## config.mk

```make
export PLATFORM = asap7
export DESIGN_NAME = iir_sample_feeder
export DESIGN_NICKNAME = d
export VERILOG_FILES = /design/src/rtl/iir_feed_pkg.sv /design/src/rtl/iir_sync_fifo.sv /design/src/rtl/iir_sample_feeder.sv
export SDC_FILE = /design/constraint.sdc
export NUM_CORES = 1
export LEC_CHECK = 0
export BUFFER_PORTS_ARGS = -buffer_cell BUFx2_ASAP7_75t_R
export CAP_MARGIN = 30
export CORE_ASPECT_RATIO = 2
export CORE_MARGIN = 1
export CORE_UTILIZATION = 55
export CORNER = BC
export DETAILED_ROUTE_END_ITERATION = 12
export PLACE_DENSITY = 0.77
export REMOVE_ABC_BUFFERS = 1
export SLEW_MARGIN = 25
export SYNTH_ARGS = -nofsm -noshare
export SYNTH_HDL_FRONTEND = slang
export SYNTH_SLANG_ARGS = --single-unit
```

## constraint.sdc

```tcl
# times in ps, capacitances in fF
create_clock -name clk -period 490 [get_ports clk]
set_input_delay 49 -clock clk [delete_from_list [all_inputs] [get_ports clk]]
set_output_delay 49 -clock clk [all_outputs]
set_load 0.5 [all_outputs]
```

## src/rtl/iir_feed_pkg.sv

```systemverilog
// rtl/iir_feed_pkg.sv - shared state encoding and default widths for the IIR sample feeder
package iir_feed_pkg;

  typedef enum logic [1:0] {
    IDLE  = 2'd0,
    PRIME = 2'd1,
    RUN   = 2'd2
  } feed_state_t;

  localparam int DEF_DW = 4;
  localparam int DEF_AW = 4;
  localparam int DEF_CW = 16;

endpackage

```

## src/rtl/iir_sync_fifo.sv

```systemverilog
// rtl/iir_sync_fifo.sv - small synchronous FIFO, no bypass, registered occupancy
module iir_sync_fifo #(
  parameter int DW    = 4,
  parameter int DEPTH = 8
) (
  input  logic                     clk,
  input  logic                     rst_n,
  input  logic                     push,
  input  logic [DW-1:0]            push_data,
  input  logic                     pop,
  output logic [DW-1:0]            pop_data,
  output logic                     full,
  output logic                     empty,
  output logic [$clog2(DEPTH):0]   level
);

  localparam int PW = $clog2(DEPTH);
  localparam int LW = PW + 1;

  logic [DW-1:0] mem [DEPTH];
  logic [PW-1:0] wr_ptr;
  logic [PW-1:0] rd_ptr;
  logic          do_push;
  logic          do_pop;

  // A full FIFO refuses pushes even when a pop happens in the same cycle.
  assign full     = (level == LW'(DEPTH));
  assign empty    = (level == '0);
  assign do_push  = push && !full;
  assign do_pop   = pop && !empty;
  assign pop_data = mem[rd_ptr];

  // Storage array carries no reset; validity is tracked by level.
  always_ff @(posedge clk) begin
    if (do_push) mem[wr_ptr] <= push_data;
  end

  // Pointers and occupancy; pointers wrap naturally since DEPTH is a power of two.
  always_ff @(posedge clk) begin
    if (!rst_n) begin
      wr_ptr <= '0;
      rd_ptr <= '0;
      level  <= '0;
    end else begin
      if (do_push) wr_ptr <= wr_ptr + PW'(1);
      if (do_pop)  rd_ptr <= rd_ptr + PW'(1);
      case ({do_push, do_pop})
        2'b10:   level <= level + LW'(1);
        2'b01:   level <= level - LW'(1);
        default: level <= level;
      endcase
    end
  end

endmodule

```

## src/rtl/iir_sample_feeder.sv

```systemverilog
// rtl/iir_sample_feeder.sv - paced sample/coefficient feeder for the IIR; IIR_SAMPLE_FEEDER_UNDERRUN_CNT_EN adds underrun_cnt
module iir_sample_feeder
  import iir_feed_pkg::*;
#(
  parameter int DW        = DEF_DW,
  parameter int AW        = DEF_AW,
  parameter int DEPTH     = 8,
  parameter int CW        = DEF_CW,
  parameter int PRIME_LVL = 2
) (
  input  logic                    clk,
  input  logic                    rst_n,
  input  logic                    enable,
  input  logic [CW-1:0]           rate_div,
  input  logic                    in_valid,
  output logic                    in_ready,
  input  logic [DW-1:0]           in_data,
  input  logic                    coef_we,
  input  logic [AW-1:0]           coef_din,
  output logic [DW-1:0]           x_out,
  output logic [AW-1:0]           a_out,
  output logic                    x_stb,
  output logic [$clog2(DEPTH):0]  fifo_level,
  output logic                    busy
`ifdef IIR_SAMPLE_FEEDER_UNDERRUN_CNT_EN
  ,
  output logic [7:0]              underrun_cnt
`endif
);

  localparam int LW = $clog2(DEPTH) + 1;

  feed_state_t   state, state_nxt;
  logic [CW-1:0] cnt, cnt_nxt;
  logic [AW-1:0] shadow;
  logic [DW-1:0] head;
  logic          full, empty;
  logic          push, tick, pop, underrun;

  // in_ready is held low while reset is asserted, otherwise it reflects the registered level.
  assign in_ready = rst_n && !full;
  assign push     = in_valid && in_ready;
  assign tick     = (state == RUN) && enable && (cnt == rate_div);
  assign pop      = tick && !empty;
  assign underrun = tick && empty;
  assign busy     = (state != IDLE);

  iir_sync_fifo #(
    .DW    (DW),
    .DEPTH (DEPTH)
  ) u_fifo (
    .clk       (clk),
    .rst_n     (rst_n),
    .push      (push),
    .push_data (in_data),
    .pop       (pop),
    .pop_data  (head),
    .full      (full),
    .empty     (empty),
    .level     (fifo_level)
  );

  // Next state and divider: the counter only runs in RUN and restarts at 0 on every tick or state change.
  always_comb begin
    state_nxt = state;
    cnt_nxt   = '0;
    case (state)
      IDLE:    if (enable) state_nxt = PRIME;
      PRIME: begin
        if (!enable)                             state_nxt = IDLE;
        else if (fifo_level >= LW'(PRIME_LVL))   state_nxt = RUN;
      end
      RUN: begin
        if (!enable)       state_nxt = IDLE;
        else if (underrun) state_nxt = PRIME;
        if (enable && !tick) cnt_nxt = cnt + CW'(1);
      end
      default: state_nxt = IDLE;
    endcase
  end

  // State register and divider counter.
  always_ff @(posedge clk) begin
    if (!rst_n) begin
      state <= IDLE;
      cnt   <= '0;
    end else begin
      state <= state_nxt;
      cnt   <= cnt_nxt;
    end
  end

  // Coefficient shadow and output registers; a_out only moves together with a strobe.
  always_ff @(posedge clk) begin
    if (!rst_n) begin
      shadow <= '0;
      x_out  <= '0;
      a_out  <= '0;
      x_stb  <= 1'b0;
    end else begin
      if (coef_we) shadow <= coef_din;
      x_stb <= pop;
      if (pop) begin
        x_out <= head;
        a_out <= shadow;
      end
    end
  end

`ifdef IIR_SAMPLE_FEEDER_UNDERRUN_CNT_EN
  // Saturating count of ticks that found the FIFO empty; only reset clears it.
  always_ff @(posedge clk) begin
    if (!rst_n)                             underrun_cnt <= '0;
    else if (underrun && underrun_cnt != 8'hFF) underrun_cnt <= underrun_cnt + 8'd1;
  end
`endif

endmodule

```

# Word-level counts from Yosys, hierarchy flattened
# Memories as Yosys holds them, arrays and structs flattened. A register that Yosys moved wholly into a read port is not among the register bits.
# Index checks and enable logic that the tools add are counted.
word_totals:
  regBits: 37
  latchBits: 0
  ramBits: 32
  romBits: 0
  input_bits: 29
  output_inout_bits: 15
  word_cells: 52
  mem_count: 1
mem_list:
  columns: ["name", "words", "word_bits", "read_ports", "rd_ports_with_merged_regs", "wr", "line_no", "text"]
  rows:
  - ["u_fifo.mem", 8, 4, 1, 1, 1, "iir_sync_fifo.sv:20", "logic [DW-1:0] mem [DEPTH];"]
op_classes:
  addsub: 5
  n_mul: 0
  div_mod_pow: 0
  order_cmp: 1
  eq_ne: 9
  shifts: 0
  muxes: 9
  bitwise: 0
  reduce_logical: 19
op_table:
  columns: ["operator", "count"]
  rows:
  - ["$add A16 B1 Y16 const B", 1]
  - ["$eq A16 B16 Y1", 1]
  - ["$mux W2", 5]
  - ["$logic_and A1 B1 Y1", 9]
  - ["$pmux W4 S2", 1]
  - ["$add A3 B1 Y3 const B", 2]
  - ["$ne A3 B3 Y1 const B", 2]
  - ["$pmux W2 S3", 1]
  - ["$reduce_and A3 Y1", 2]
  - ["$add A4 B1 Y4 const B", 1]
  - ["$eq A2 B1 Y1 const B", 2]
  - ["$eq A2 B2 Y1 const B", 2]
  - ["$eq A4 B4 Y1 const B", 1]
  - ["$ge A4 B2 Y1 const B", 1]
  - ["$logic_not A1 Y1", 4]
  - ["$logic_not A4 Y1", 1]
  - ["$reduce_bool A2 Y1", 2]
  - ["$sub A4 B1 Y4 const B", 1]
  - ["$logic_not A2 Y1", 1]
  - ["$mux W1", 2]
  - ["$ne A2 B2 Y1 const B", 1]

# Depth between registers and ports, before layout
# Gate-level depths: netlist (run 1).
depth:
  ltp_word: 7
  ltp_mapped: 12
  depth_no_buf: 11

# By module
# From an unflattened synthesis (run 1), not the netlist that was laid out.
hier_totals:
  hier_cells: 441
  area_unflattened_um2: 56.148
modules_own_cells:
  columns: ["mod", "instances", "cells_each", "area_each_um2", "seq_area_each_um2"]
  rows:
  - ["iir_sync_fifo", 1, 272, 33.490, 13.122]
  - ["iir_sample_feeder", 1, 169, 22.657, 9.040]

# Least setup slack after synthesis (run 1)
# Ideal clock, no wire load.
synth_path:
  path_type: "input -> register"
  from: "in rst_n"
  to: "reg u_fifo.level[3]"
  setup_time_ps: 15.4
  t_arrival_ps: 264.7
  required_time_ps: 474.6
  path_slack_ps: 209.9
  path_stages: 12
  n_path_buf: 2
  path_cell_list: "BUFx2 -> OA31x2 -> NAND2x1 -> AND4x1 -> BUFx3 -> FAx1 -> INVx1 -> FAx1 -> INVx1 -> OR4x1 -> AO21x1 -> NAND2x1"
synth_via:
  elab_chain_len: 5
  word_cells_on_any_way: 7
  cone_classes: "eq/ne: 2; mux: 1; reduce/logical: 4"
synth_rtl:
  columns: ["item", "line_no", "text"]
  rows:
  - ["from (decl)", "iir_sample_feeder.sv:12", "input logic rst_n,"]
  - ["$logic_and A1 B1 Y1 (*)", "iir_sample_feeder.sv:41", "assign in_ready = rst_n && !full;"]
  - ["named net in_ready", "iir_sample_feeder.sv:16", "output logic in_ready,"]
  - ["$logic_and A1 B1 Y1 (*)", "iir_sample_feeder.sv:42", "assign push = in_valid && in_ready;"]
  - ["$logic_and A1 B1 Y1 (*)", "iir_sync_fifo.sv:29", "assign do_push = push && !full;"]
  - ["$eq A2 B1 Y1 / $eq A2 B2 Y1 (equally long branches)", "iir_sync_fifo.sv:47", "case ({do_push, do_pop})"]
  - ["$pmux W4 S2 / $reduce_bool A2 Y1 (equally long branches)", null, null]
  - ["to (signal assigned)", "iir_sync_fifo.sv:48", "2'b10: level <= level + LW'(1);"]
  - ["to (signal assigned)", "iir_sync_fifo.sv:49", "2'b01: level <= level - LW'(1);"]
  - ["to (signal assigned)", "iir_sync_fifo.sv:50", "default: level <= level;"]
  - ["to (decl)", "iir_sync_fifo.sv:14", "output logic [$clog2(DEPTH):0] level"]
# Mark *: on every way through the listed nets, which the timed path passes. The rest lies on a longest branch.
# A chain may end at the register's enable or synchronous reset.

# Final worst setup path (run 1)
layout_path:
  from: "reg cnt[0]"
  to: "reg u_fifo.level[3]"
layout_via:
  elab_chain_len: 6
  word_cells_on_any_way: 8
  cone_classes: "eq/ne: 3; mux: 1; reduce/logical: 4"
layout_rtl:
  columns: ["item", "line_no", "text"]
  rows:
  - ["from (decl)", "iir_sample_feeder.sv:34", "logic [CW-1:0] cnt, cnt_nxt;"]
  - ["from (signal assigned)", "iir_sample_feeder.sv:89", "cnt <= cnt_nxt;"]
  - ["$eq A16 B16 Y1 (*)", "iir_sample_feeder.sv:43", "assign tick = (state == RUN) && enable && (cnt == rate_div);"]
  - ["$logic_and A1 B1 Y1 (*)", "iir_sample_feeder.sv:43", null]
  - ["$logic_and A1 B1 Y1 (*)", "iir_sample_feeder.sv:44", "assign pop = tick && !empty;"]
  - ["$logic_and A1 B1 Y1 (*)", "iir_sync_fifo.sv:30", "assign do_pop = pop && !empty;"]
  - ["$eq A2 B1 Y1 / $eq A2 B2 Y1 (equally long branches)", "iir_sync_fifo.sv:47", null]
  - ["$pmux W4 S2 / $reduce_bool A2 Y1 (equally long branches)", null, null]
# Mark *: on every way between the ends. The rest lies on a longest branch, timed or not.

==> results of run 1 <==
## flip-flops by register name, summed over array words and instances (netlist names)
| signal | count |
|---|---|
| u_fifo.mem | 32 |
| cnt | 16 |
| shadow | 4 |
| state | 2 |
| x_stb | 1 |
| u_fifo.rd_ptr | 3 |
| u_fifo.level | 4 |
| u_fifo.wr_ptr | 3 |
| a_out | 4 |
| x_out | 4 |
## logic make-up (layout without fill, tap and decap cells)
group           after synthesis  in the layout  share of synthesized area (%)
fa+ha+maj                     2              2                          0.761
compound gates               82             82                           16.6
simple gates                169            169                           28.9
buf+inv                      74            111                           7.69
xor+xnor                     21             21                           6.41
flops                        73             73                           39.7
## how the worst max path moves through the flow
| stage | from | to | slack, ps | cells past startpoint |
|---|---|---|---|---|
| after floorplan | cnt[0]$_SDFF_PN0_ | u_fifo.level[3]$_SDFFE_PN0P_ | 203 | 11 |
| after global placement | rst_n | u_fifo.level[3]$_SDFFE_PN0P_ | 165 | 11 |
| after detailed placement | rst_n | u_fifo.level[3]$_SDFFE_PN0P_ | 154 | 11 |
| after CTS | cnt[0]$_SDFF_PN0_ | u_fifo.level[3]$_SDFFE_PN0P_ | 186 | 11 |
| after global routing | cnt[0]$_SDFF_PN0_ | u_fifo.level[3]$_SDFFE_PN0P_ | 172 | 11 |
| final | cnt[0]$_SDFF_PN0_ | u_fifo.level[3]$_SDFFE_PN0P_ | 186 | 11 |
## per-layer routing
metal | wire, um | vias to the layer above
M7 | 0 | -
M6 | 0 | 0
M5 | 41 | 0
M4 | 46 | 37
M3 | 519 | 115
M2 | 315 | 1841
M1 | - | 1451
## Yosys cell counts
library cell,number
AND2x2,7
AND5x1,1
XNOR2x2,14
INVx2,1
OR3x1,18
AOI21x1,3
NAND2x1,77
BUFx2,20
FAx1,2
OA211x2,27
XNOR2x1,5
NOR3x1,1
AO21x1,14
BUFx6f,2
OA21x2,31
XOR2x2,2
OR2x2,8
OA31x2,2
OR4x1,16
AND3x1,17
AND2x4,1
AND3x2,6
NOR2x1,9
AND4x1,3
DFFHQNx1,73
OR5x1,4
NOR2x2,1
BUFx3,2
OAI21x1,5
INVx1,49
## stage by stage
stage	utilization (%)	area (um2)
detailed placement	61.2	58.2
global route	62.9	59.8
floorplan	-	51.7
finish	62.9	59.8
CTS	62.9	59.8
global placement	60.8	57.8
## layout make-up
cell class / count / area share (%)
clock buffers: 14 / 2.41
clock inverters: 2 / 0.244
inverters: 50 / 3.68
multi-input cells: 274 / 47.2
flip-flops and latches: 73 / 35.6
well taps: 102 / 4.97
repair buffers: 45 / 5.92
## where the power goes
part           internal (mW)  leakage [nW]  total, mW  switching, mW
registers              0.252          11.0      0.269         0.0169
logic                 0.0484          26.3     0.0838         0.0354
clock network         0.0699          1.19      0.146         0.0763
## critical path: cells and delay by family (launching register included)
| kind | cells | cell delay, ps |
|---|---|---|
| fa+ha+maj | 2 | 40 |
| xor+xnor | 1 | 32 |
| flops | 1 | 55 |
| compound gates | 1 | 9 |
| simple gates | 5 | 123 |
| buf+inv | 2 | 33 |
==> flow_metrics.py, run 1 <==
metrics = {
    "status": {
        "status": "completed",
    },
    "route": {
        "wire_per_inst_um": 1.65,
        "first_iter_violations": 61,
        "dr.pass1.iters": 3,
        "routed_wl_um": 922,
        "ant_nets": 0,
        "vias": 3444,
        "drc": 0,
        "vias_per_cell": 6.15,
    },
    "grt": {
        "grt_use_m3_pct": 19.0,
        "grt_max_degree": 29,
        "grt_pass1_wl_um": 1550,
        "grt_pass1_vias": 3497,
        "track_usage_pct": 8.48,
        "grt-ovfl-total": 0,
        "use_m4_pct": 2.76,
        "grt.busiest_layer": "M3",
        "gr-usage-m2_pct": 15.5,
    },
    "placed_design": {
        "pre_cts_ws_ps": 154,
        "place_inst": 544,
        "gp_congestion": 0.539,
        "port_buffers": 43,
        "dp_hpwl_um": 709,
    },
    "pwr": {
        "powerDensity_nw_per_um2": 8340,
        "p_leak_nw": 38.4,
        "vdd_drop_max_uv": 2110,
        "p_total_mw": 0.499,
    },
    "clock_network": {
        "cts-buffers-inserted": 9,
        "cts_root_buf": "BUFx4",
        "postCtsSetupBuffers": 0,
        "cts_tree": "built",
        "path_clk_slew_ps": 17,
        "clock_latency_ps": 47,
        "post_cts_resized": 0,
        "hold_buffers": 0,
        "htreeDepth": 3,
        "clock-sinks": 73,
        "clockBufferDepth": 2,
    },
    "yosys": {
        "synth-seq-cells": 73,
        "synth.avg_cell_area_um2": 0.127,
        "yosys-top-cells-area": "DFFHQNx1, NAND2x1, OA21x2, OA211x2, XNOR2x2",
        "yosysSeqAreaShare_pct": 39.7,
        "synth_area_leader_cell": "DFFHQNx1",
        "yosysUniqueCellTypes": 30,
        "synth_area_um2": 53.7,
        "yosys.area.top_type_share_pct": 39.7,
        "yosys_warnings": 1,
        "syn_inst": 421,
    },
    "layout": {
        "area_growth_pct": 11.5,
        "diodes": 0,
        "final_common_cell": "NAND2x1",
        "layoutNonFillerInstCount": 560,
        "multi_input_area_um2": 28.2,
        "mostFrequentLayoutCells": "NAND2x1, DFFHQNx1, INVx1",
        "drive_gt1_share_pct": 35.2,
        "fillerInstances": 564,
        "finalNetCount": 484,
        "final-seq-area_um2": 21.3,
    },
    "sta": {
        "finalHoldViolations": 0,
        "timing.final.ws_setup_ps": 186,
        "period_minus_slack_ps": 304,
        "fin_crit_sh_pct": 62.1,
        "tightest_slew_ps": 144,
        "fmax_mhz": 3290,
        "skew_ps": 3.37,
        "slew_headroom_pct": 54.9,
        "slew_viol_final": 0,
        "rsz0062_at_grt": "no",
        "whs_ps": 24.7,
        "setup_viol": 0,
        "fin_setup_tns_ps": 0,
    },
    "setup_path": {
        "r2r_slack_ps": 186,
        "path_cells": "XNOR2x2 > OR4x1 > NOR2x1 > AND4x1 > FAx1 > INVx1 > FAx1 > INVx1 > AND4x1 > OAI21x1 > NAND2x1",
        "end_kind": "flop",
        "crit_required_ps": 527,
        "crit_type": "flop to flop",
        "worst_r2r_endpoint": "u_fifo.level[3]$_SDFFE_PN0P_",
        "crit_fanout": 7,
        "crit_slowest_cell": "DFFHQNx1",
        "arrival_ps": 341,
        "r2r_cells": 11,
        "r2r_start": "cnt[0]$_SDFF_PN0_",
        "cpPeakStageDelay_ps": 55,
        "cp-start-kind": "flop",
    },
    "floorplanning": {
        "rows": 51,
        "start_util_pct": 56.4,
        "die_x_um": 8.98,
        "io_pins": 44,
        "die_h_um": 16.0,
        "coreArea_um2": 95.2,
        "design.die.area_um2": 143,
    },
    "worst_hold_path": {
        "min-delay-start": "in_data[2]",
        "whs_path_depth": 2,
        "hold_path_class": "input pin to flop",
        "worstHoldEndpoint": "u_fifo.mem[2][2]$_DFFE_PP_",
    },
    "flow_run": {
        "cap_violations": 0,
    },
}
No activity file was read; power rests on OpenSTA's default activity.
==> inputs of run 2 (changes only) <==
- ABC_AREA: unset -> 1
- CORE_UTILIZATION: 55 -> 54
- PLACE_DENSITY: 0.77 -> 0.78
- clock period: 490 -> 246 ps (I/O delays scaled with it)
==> run 2 against run 1 <==
The flow now finishes with violations (negative setup slack); critical path depth up 3; register-to-register slack got worse by 200 ps; core utilization grew 3.9 points; die area is 10% higher; sequential power rose by 94%; synthesized cell count grew 8.3%; power up 130%; clock power rose to 3.0 times the previous value; area after synthesis is 10% higher; combinational power is 140% higher.
==> flow_metrics.py, run 2 <==
metrics = {
    "status": {
        "status": "finished, violations left",
        "violations": "negative setup slack",
    },
    "route": {
        "wl_m3_um": 667,
        "vias_per_cell": 5.83,
        "first_iter_violations": 23,
        "drc": 0,
        "ant_nets": 0,
        "dr.pass1.iters": 3,
        "vias": 3908,
        "routed_wl_um": 1070,
        "wire_per_inst_um": 1.60,
        "routed-wl-m4_um": 50,
        "wl_m2_um": 301,
    },
    "setup_path": {
        "end_kind": "flop",
        "cpPeakStageDelay_ps": 53,
        "cp-start-kind": "flop",
        "r2r_cells": 14,
        "worst_r2r_endpoint": "u_fifo.level[3]$_SDFFE_PN0P_",
        "r2r_start": "cnt[2]$_SDFF_PN0_",
        "crit_fanout": 3,
        "critPathBufInv": 3,
        "arrival_ps": 305,
        "path_cells": "INVx8 > AO22x2 > OR4x1 > OR4x1 > NOR2x1 > AND2x2 > FAx1 > INVx1 > FAx1 > BUFx3 > OAI21x1 > NAND2x1 > AND2x4 > NOR2x2",
        "r2r_slack_ps": -19,
        "crit_slowest_cell": "DFFHQNx2",
        "crit_type": "flop to flop",
        "crit_family": "simple AND/OR/NAND/NOR gates",
        "crit_required_ps": 286,
    },
    "layout": {
        "final_common_cell": "DFFHQNx1",
        "fillerInstances": 586,
        "drive_gt1_share_pct": 41.8,
        "finalNetCount": 589,
        "utilization_pct": 66.8,
        "reg.largest.list": "u_fifo.mem x32, cnt x16",
        "finish.instance_area_um2": 71.5,
        "area_growth_pct": 20.9,
        "final-seq-area_um2": 21.3,
        "diodes": 0,
        "layoutNonFillerInstCount": 670,
        "largest-register": "u_fifo.mem",
        "largest_reg_flops": 32,
        "multi_input_area_um2": 32.8,
        "mostFrequentLayoutCells": "DFFHQNx1, BUFx3, INVx1, NOR2x1, BUFx2",
    },
    "grt": {
        "grt_pass1_vias": 4160,
        "grt_max_degree": 23,
        "grt_pass1_wl_um": 1770,
        "grt-ovfl-total": 0,
        "track_usage_pct": 8.85,
    },
    "pwr": {
        "p_comb_share_pct": 17.5,
        "p_sw_share_pct": 25.3,
        "p_leak_nw": 48.5,
        "p_seq_share_pct": 45.0,
        "powerDensity_nw_per_um2": 16200,
        "vdd_drop_max_uv": 4130,
        "p_int_mw": 0.865,
        "clkPwrFrac_pct": 37.5,
        "p_switching_mw": 0.294,
        "p_total_mw": 1.16,
    },
    "worst_hold_path": {
        "worstHoldEndpoint": "shadow[2]$_SDFFE_PN0P_",
        "hold_path_class": "input pin to flop",
        "whs_path_depth": 3,
        "min-delay-start": "coef_din[2]",
    },
    "yosys": {
        "yosys-top-cells-area": "DFFHQNx1, NOR2x1, NAND2x1, AO21x1, XOR2x2",
        "synth-seq-cells": 73,
        "synth-main-ff-cell": "DFFHQNx1",
        "yosys_warnings": 1,
        "synth_area_leader_cell": "DFFHQNx1",
        "yosysUniqueCellTypes": 37,
        "synthTopCellsByCount": "DFFHQNx1, INVx1, NOR2x1",
        "yosys.area.top_type_share_pct": 36.0,
        "synth.avg_cell_area_um2": 0.130,
        "async_reset_ff_share_pct": 0,
        "syn_inst": 456,
        "yosysSeqAreaShare_pct": 36.0,
        "yosysMostFrequentCell": "DFFHQNx1",
        "synth_area_um2": 59.1,
    },
    "floorplanning": {
        "coreArea_um2": 107,
        "die_h_um": 16.8,
        "rows": 54,
        "die_x_um": 9.40,
        "start_util_pct": 55.2,
        "design.die.area_um2": 158,
        "io_pins": 44,
    },
    "clock_network": {
        "cts_root_buf": "BUFx4",
        "cts-buffers-inserted": 9,
        "path_clk_slew_ps": 20,
        "clock_latency_ps": 48,
        "clock-sinks": 73,
        "clockBufferDepth": 2,
        "htreeDepth": 3,
        "cts_tree": "built",
    },
    "placed_design": {
        "pre_cts_ws_ps": -26.4,
        "port_buffers": 43,
        "dp_hpwl_um": 877,
        "gp_congestion": 0.571,
        "place_inst": 644,
        "placed_area_um2": 68.2,
    },
    "sta": {
        "skew_ps": 3.35,
        "fmax_mhz": 3770,
        "finalHoldViolations": 0,
        "fin_setup_tns_ps": -19.1,
        "slew_headroom_pct": 81.5,
        "fin_crit_sh_pct": 108,
        "slew_viol_final": 0,
        "period_minus_slack_ps": 265,
        "tightest_slew_ps": 59.3,
        "rsz0062_at_grt": "yes",
        "timing.final.ws_setup_ps": -19.1,
        "whs_ps": 1.06,
        "setup_viol": 1,
    },
    "flow_run": {
        "cap_violations": 0,
    },
}
[run 2: cell count changes after synthesis, sizes merged, moves of 11 or more]
cell,before,now
NOR2,10,67
AO21,14,49
NAND2,77,46
OA211,27,9
OR3,18,1
XOR2,2,18
INV,50,62
OA21,31,19
OR4,16,5
[run 2: layer usage]
layer	vias to the layer above	track usage [%]	share of wire, %
M1	1661	-	-
M2	2076	13.3	28
M3	126	22.6	62
M4	45	2.27	4.7
M5	0	3.87	4.7
M6	0	0	0
M7	-	0	0
[run 2: power by group through the flow]
stage | Combinational [mW] | Clock, mW | Sequential (mW)
after floorplan | 0.144 | 0 | 0.537
after global routing | 0.212 | 0.448 | 0.523
after detailed placement | 0.199 | 0 | 0.539
after global placement | 0.195 | 0 | 0.539
after CTS | 0.203 | 0.436 | 0.522
final | 0.203 | 0.435 | 0.522
[run 2: what timing repair did]
action	in CTS	in global routing
pin swaps	3	1
gates resized for setup	2	0
setup buffers	0	0
hold buffers	9	2
endpoints found under the setup margin	2	2
hold endpoints to repair	17	3
[run 2: tightest hold or removal path: stages]
cell,delay (ps)
BUFx2,10
BUFx2,12
OA21x2,15
[run 2: how the worst max path moves through the flow]
stage | from | to | slack [ps] | depth (start not counted)
after floorplan | cnt[9]$_SDFF_PN0_ | u_fifo.level[3]$_SDFFE_PN0P_ | -32 | 13
after global placement | cnt[2]$_SDFF_PN0_ | u_fifo.level[3]$_SDFFE_PN0P_ | -22 | 14
after detailed placement | cnt[2]$_SDFF_PN0_ | u_fifo.level[3]$_SDFFE_PN0P_ | -26 | 14
after CTS | cnt[2]$_SDFF_PN0_ | u_fifo.level[3]$_SDFFE_PN0P_ | -19 | 14
after global routing | cnt[2]$_SDFF_PN0_ | u_fifo.level[3]$_SDFFE_PN0P_ | -27 | 14
final | cnt[2]$_SDFF_PN0_ | u_fifo.level[3]$_SDFFE_PN0P_ | -19 | 14
[run 2: final cells by class]
class / count / share of cell area [%]
flip-flops and latches: 73 / 29.8
multi-input cells: 303 / 45.9
well taps: 108 / 4.40
clock inverters: 3 / 0.387
clock buffers: 12 / 3.12
repair buffers: 109 / 12.2
inverters: 62 / 4.14
[run 2: logic make-up (layout without fill, tap and decap cells)]
logic type | after synthesis | count (layout) | share of synthesized area (%)
AO/OA/AOI/OAI | 112 | 112 | 20.0
XOR/XNOR | 32 | 32 | 8.73
adder cells (fa/ha/maj) | 2 | 2 | 0.690
buffers and inverters | 80 | 186 | 8.51
flip-flops | 73 | 73 | 36.0
AND/OR/NAND/NOR | 157 | 157 | 26.1
==> inputs of run 3 (changes only) <==
- CORE_UTILIZATION: 54 -> 25
- PLACE_DENSITY: 0.78 -> unset
==> run 3 against run 2 <==
The flow still finishes with violations (negative setup slack); register-to-register slack improved by 2 ps; setup slack better by 1.7 ps; final cell count increased by 5.5%; sequential share of layout area shrank 0.21 points; maximum frequency up 0.64%; sequential power about the same; clock skew is 0.51 ps lower; combinational power down 4%; via count is 3.0% lower; worst hold slack better by 5.9 ps.
==> flow_metrics.py, run 3 (synthesis gave the netlist of run 2 again) <==
metrics = {
    "route": {
        "wire_per_inst_um": 1.48,
        "routed_wl_um": 1040,
        "wl_m3_um": 456,
        "vias_per_cell": 5.36,
        "routed-wl-m4_um": 76,
        "wl_m2_um": 475,
        "vias": 3789,
        "ant_nets": 0,
        "first_iter_violations": 71,
        "drc": 0,
        "dr.pass1.iters": 3,
    },
    "sta": {
        "rsz0062_at_grt": "yes",
        "finalHoldViolations": 0,
        "fmax_mhz": 3800,
        "fin_crit_sh_pct": 107,
        "timing.final.ws_setup_ps": -17.4,
        "period_minus_slack_ps": 263,
        "skew_ps": 2.85,
        "setup_viol": 1,
        "slew_viol_final": 0,
        "tightest_slew_ps": 60.3,
        "slew_headroom_pct": 81.2,
    },
    "floorplanning": {
        "io_pins": 44,
        "design.die.area_um2": 306,
        "start_util_pct": 25.3,
        "die_h_um": 23.8,
        "rows": 80,
        "coreArea_um2": 233,
        "die_x_um": 12.9,
    },
    "clock_network": {
        "cts-buffers-inserted": 9,
        "cts_tree": "built",
        "htreeDepth": 3,
        "path_clk_slew_ps": 14,
        "clock_latency_ps": 42,
        "cts_root_buf": "BUFx8",
        "clockBufferDepth": 2,
        "clock-sinks": 73,
    },
    "layout": {
        "reg.largest.list": "u_fifo.mem x32, cnt x16",
        "mostFrequentLayoutCells": "DFFHQNx1, INVx1, NOR2x1",
        "largest_reg_flops": 32,
        "finalNetCount": 573,
        "diodes": 0,
        "largest-register": "u_fifo.mem",
        "drive_gt1_share_pct": 40.0,
        "area_growth_pct": 21.7,
        "final_common_cell": "DFFHQNx1",
        "finish.instance_area_um2": 72.0,
        "utilization_pct": 30.9,
    },
    "flow_run": {
        "cap_violations": 0,
    },
    "pwr": {
        "clkPwrFrac_pct": 37.6,
        "vdd_drop_max_uv": 8070,
        "powerDensity_nw_per_um2": 16000,
        "p_switching_mw": 0.307,
        "p_int_mw": 0.843,
        "p_sw_share_pct": 26.7,
        "p_seq_share_pct": 45.5,
        "p_comb_share_pct": 16.9,
        "p_total_mw": 1.15,
        "p_leak_nw": 47.5,
    },
    "setup_path": {
        "cp-start-kind": "flop",
        "end_kind": "flop",
        "arrival_ps": 296,
        "crit_type": "flop to flop",
        "crit_fanout": 2,
        "crit_required_ps": 279,
    },
    "placed_design": {
        "port_buffers": 43,
        "dp_hpwl_um": 812,
        "placed_area_um2": 68.7,
        "gp_congestion": 0.513,
    },
    "grt": {
        "grt_max_degree": 23,
        "grt-ovfl-total": 0,
        "track_usage_pct": 4.39,
        "grt_pass1_wl_um": 1720,
        "grt_pass1_vias": 3617,
    },
    "status": {
        "status": "finished, violations left",
        "violations": "negative setup slack",
    },
    "worst_hold_path": {
        "hold_path_class": "input pin to flop",
    },
}
-- run 3: cell types whose count changed in the layout (fill, tap and decap cells not counted), moves of 3 or more --
cell    change
BUFx4       -9
BUFx8       +9
BUFx2       -7
BUFx3       -9
BUFx24      -3
-- run 3: final cells by class --
cell class	count	area, um2
flip-flops and latches	73	21.3
multi-input cells	303	32.8
well taps	160	4.67
inverters	62	2.96
clock inverters	5	0.758
fillers	1073	161
repair buffers	93	7.45
clock buffers	11	2.04
-- run 3: routing by layer --
metal  vias to the layer above  global-route usage, %  share of wire [%]
M1                        1631                      -                  -
M2                        2019                   10.8                 46
M3                         115                   7.53                 44
M4                          24                   1.46                7.3
M5                           0                   1.93                3.3
M6                           0                      0                  0
M7                           -                      0                  0
-- run 3: power by group through the flow --
stage | logic (mW) | clock network (mW) | registers (mW)
floorplan | 0.144 | 0 | 0.537
global placement | 0.191 | 0 | 0.538
detailed placement | 0.192 | 0 | 0.538
CTS | 0.195 | 0.438 | 0.524
global route | 0.204 | 0.452 | 0.525
finish | 0.194 | 0.432 | 0.524
-- run 3: metrics by stage --
stage	setup WS [ps]	hold WS (ps)	instances	setup TNS, ps
floorplan	-31.9	23.4	438	-34.6
finish	-17.4	7.00	707	-17.4
global route	-26.5	5.55	707	-27.8
CTS	-18.6	5.74	706	-18.6
global placement	-20.5	41.7	685	-20.5
detailed placement	-23.1	41.7	685	-23.1
-- run 3: critical path, stage by stage (launching register included) --
cell	delay [ps]
DFFHQNx1	41
XNOR2x2	28
OR4x1	27
OR4x1	29
NOR2x1	10
AND2x2	18
FAx1	13
INVx1	13
FAx1	17
BUFx3	18
OAI21x1	5
NAND2x1	11
AND2x4	17
NOR2x2	6
-- run 3: timing repair --
item	in CTS	in global routing
setup endpoints to repair	1	2
resized for setup	1	0
setup buffers	1	1
hold buffers	4	0
pin swaps	2	3
hold endpoints to repair	4	0
-- run 3: final timing paths --
kind,startpoint,slack [ps],endpoint,cells past startpoint
setup / recovery,cnt[15]$_SDFF_PN0_,-17,u_fifo.level[3]$_SDFFE_PN0P_,13
hold / removal,in_data[0],7,u_fifo.mem[2][0]$_DFFE_PP_,2
setup reg to reg,cnt[15]$_SDFF_PN0_,-17,u_fifo.level[3]$_SDFFE_PN0P_,13
hold reg to reg,u_fifo.mem[7][2]$_DFFE_PP_,50,u_fifo.mem[7][2]$_DFFE_PP_,2
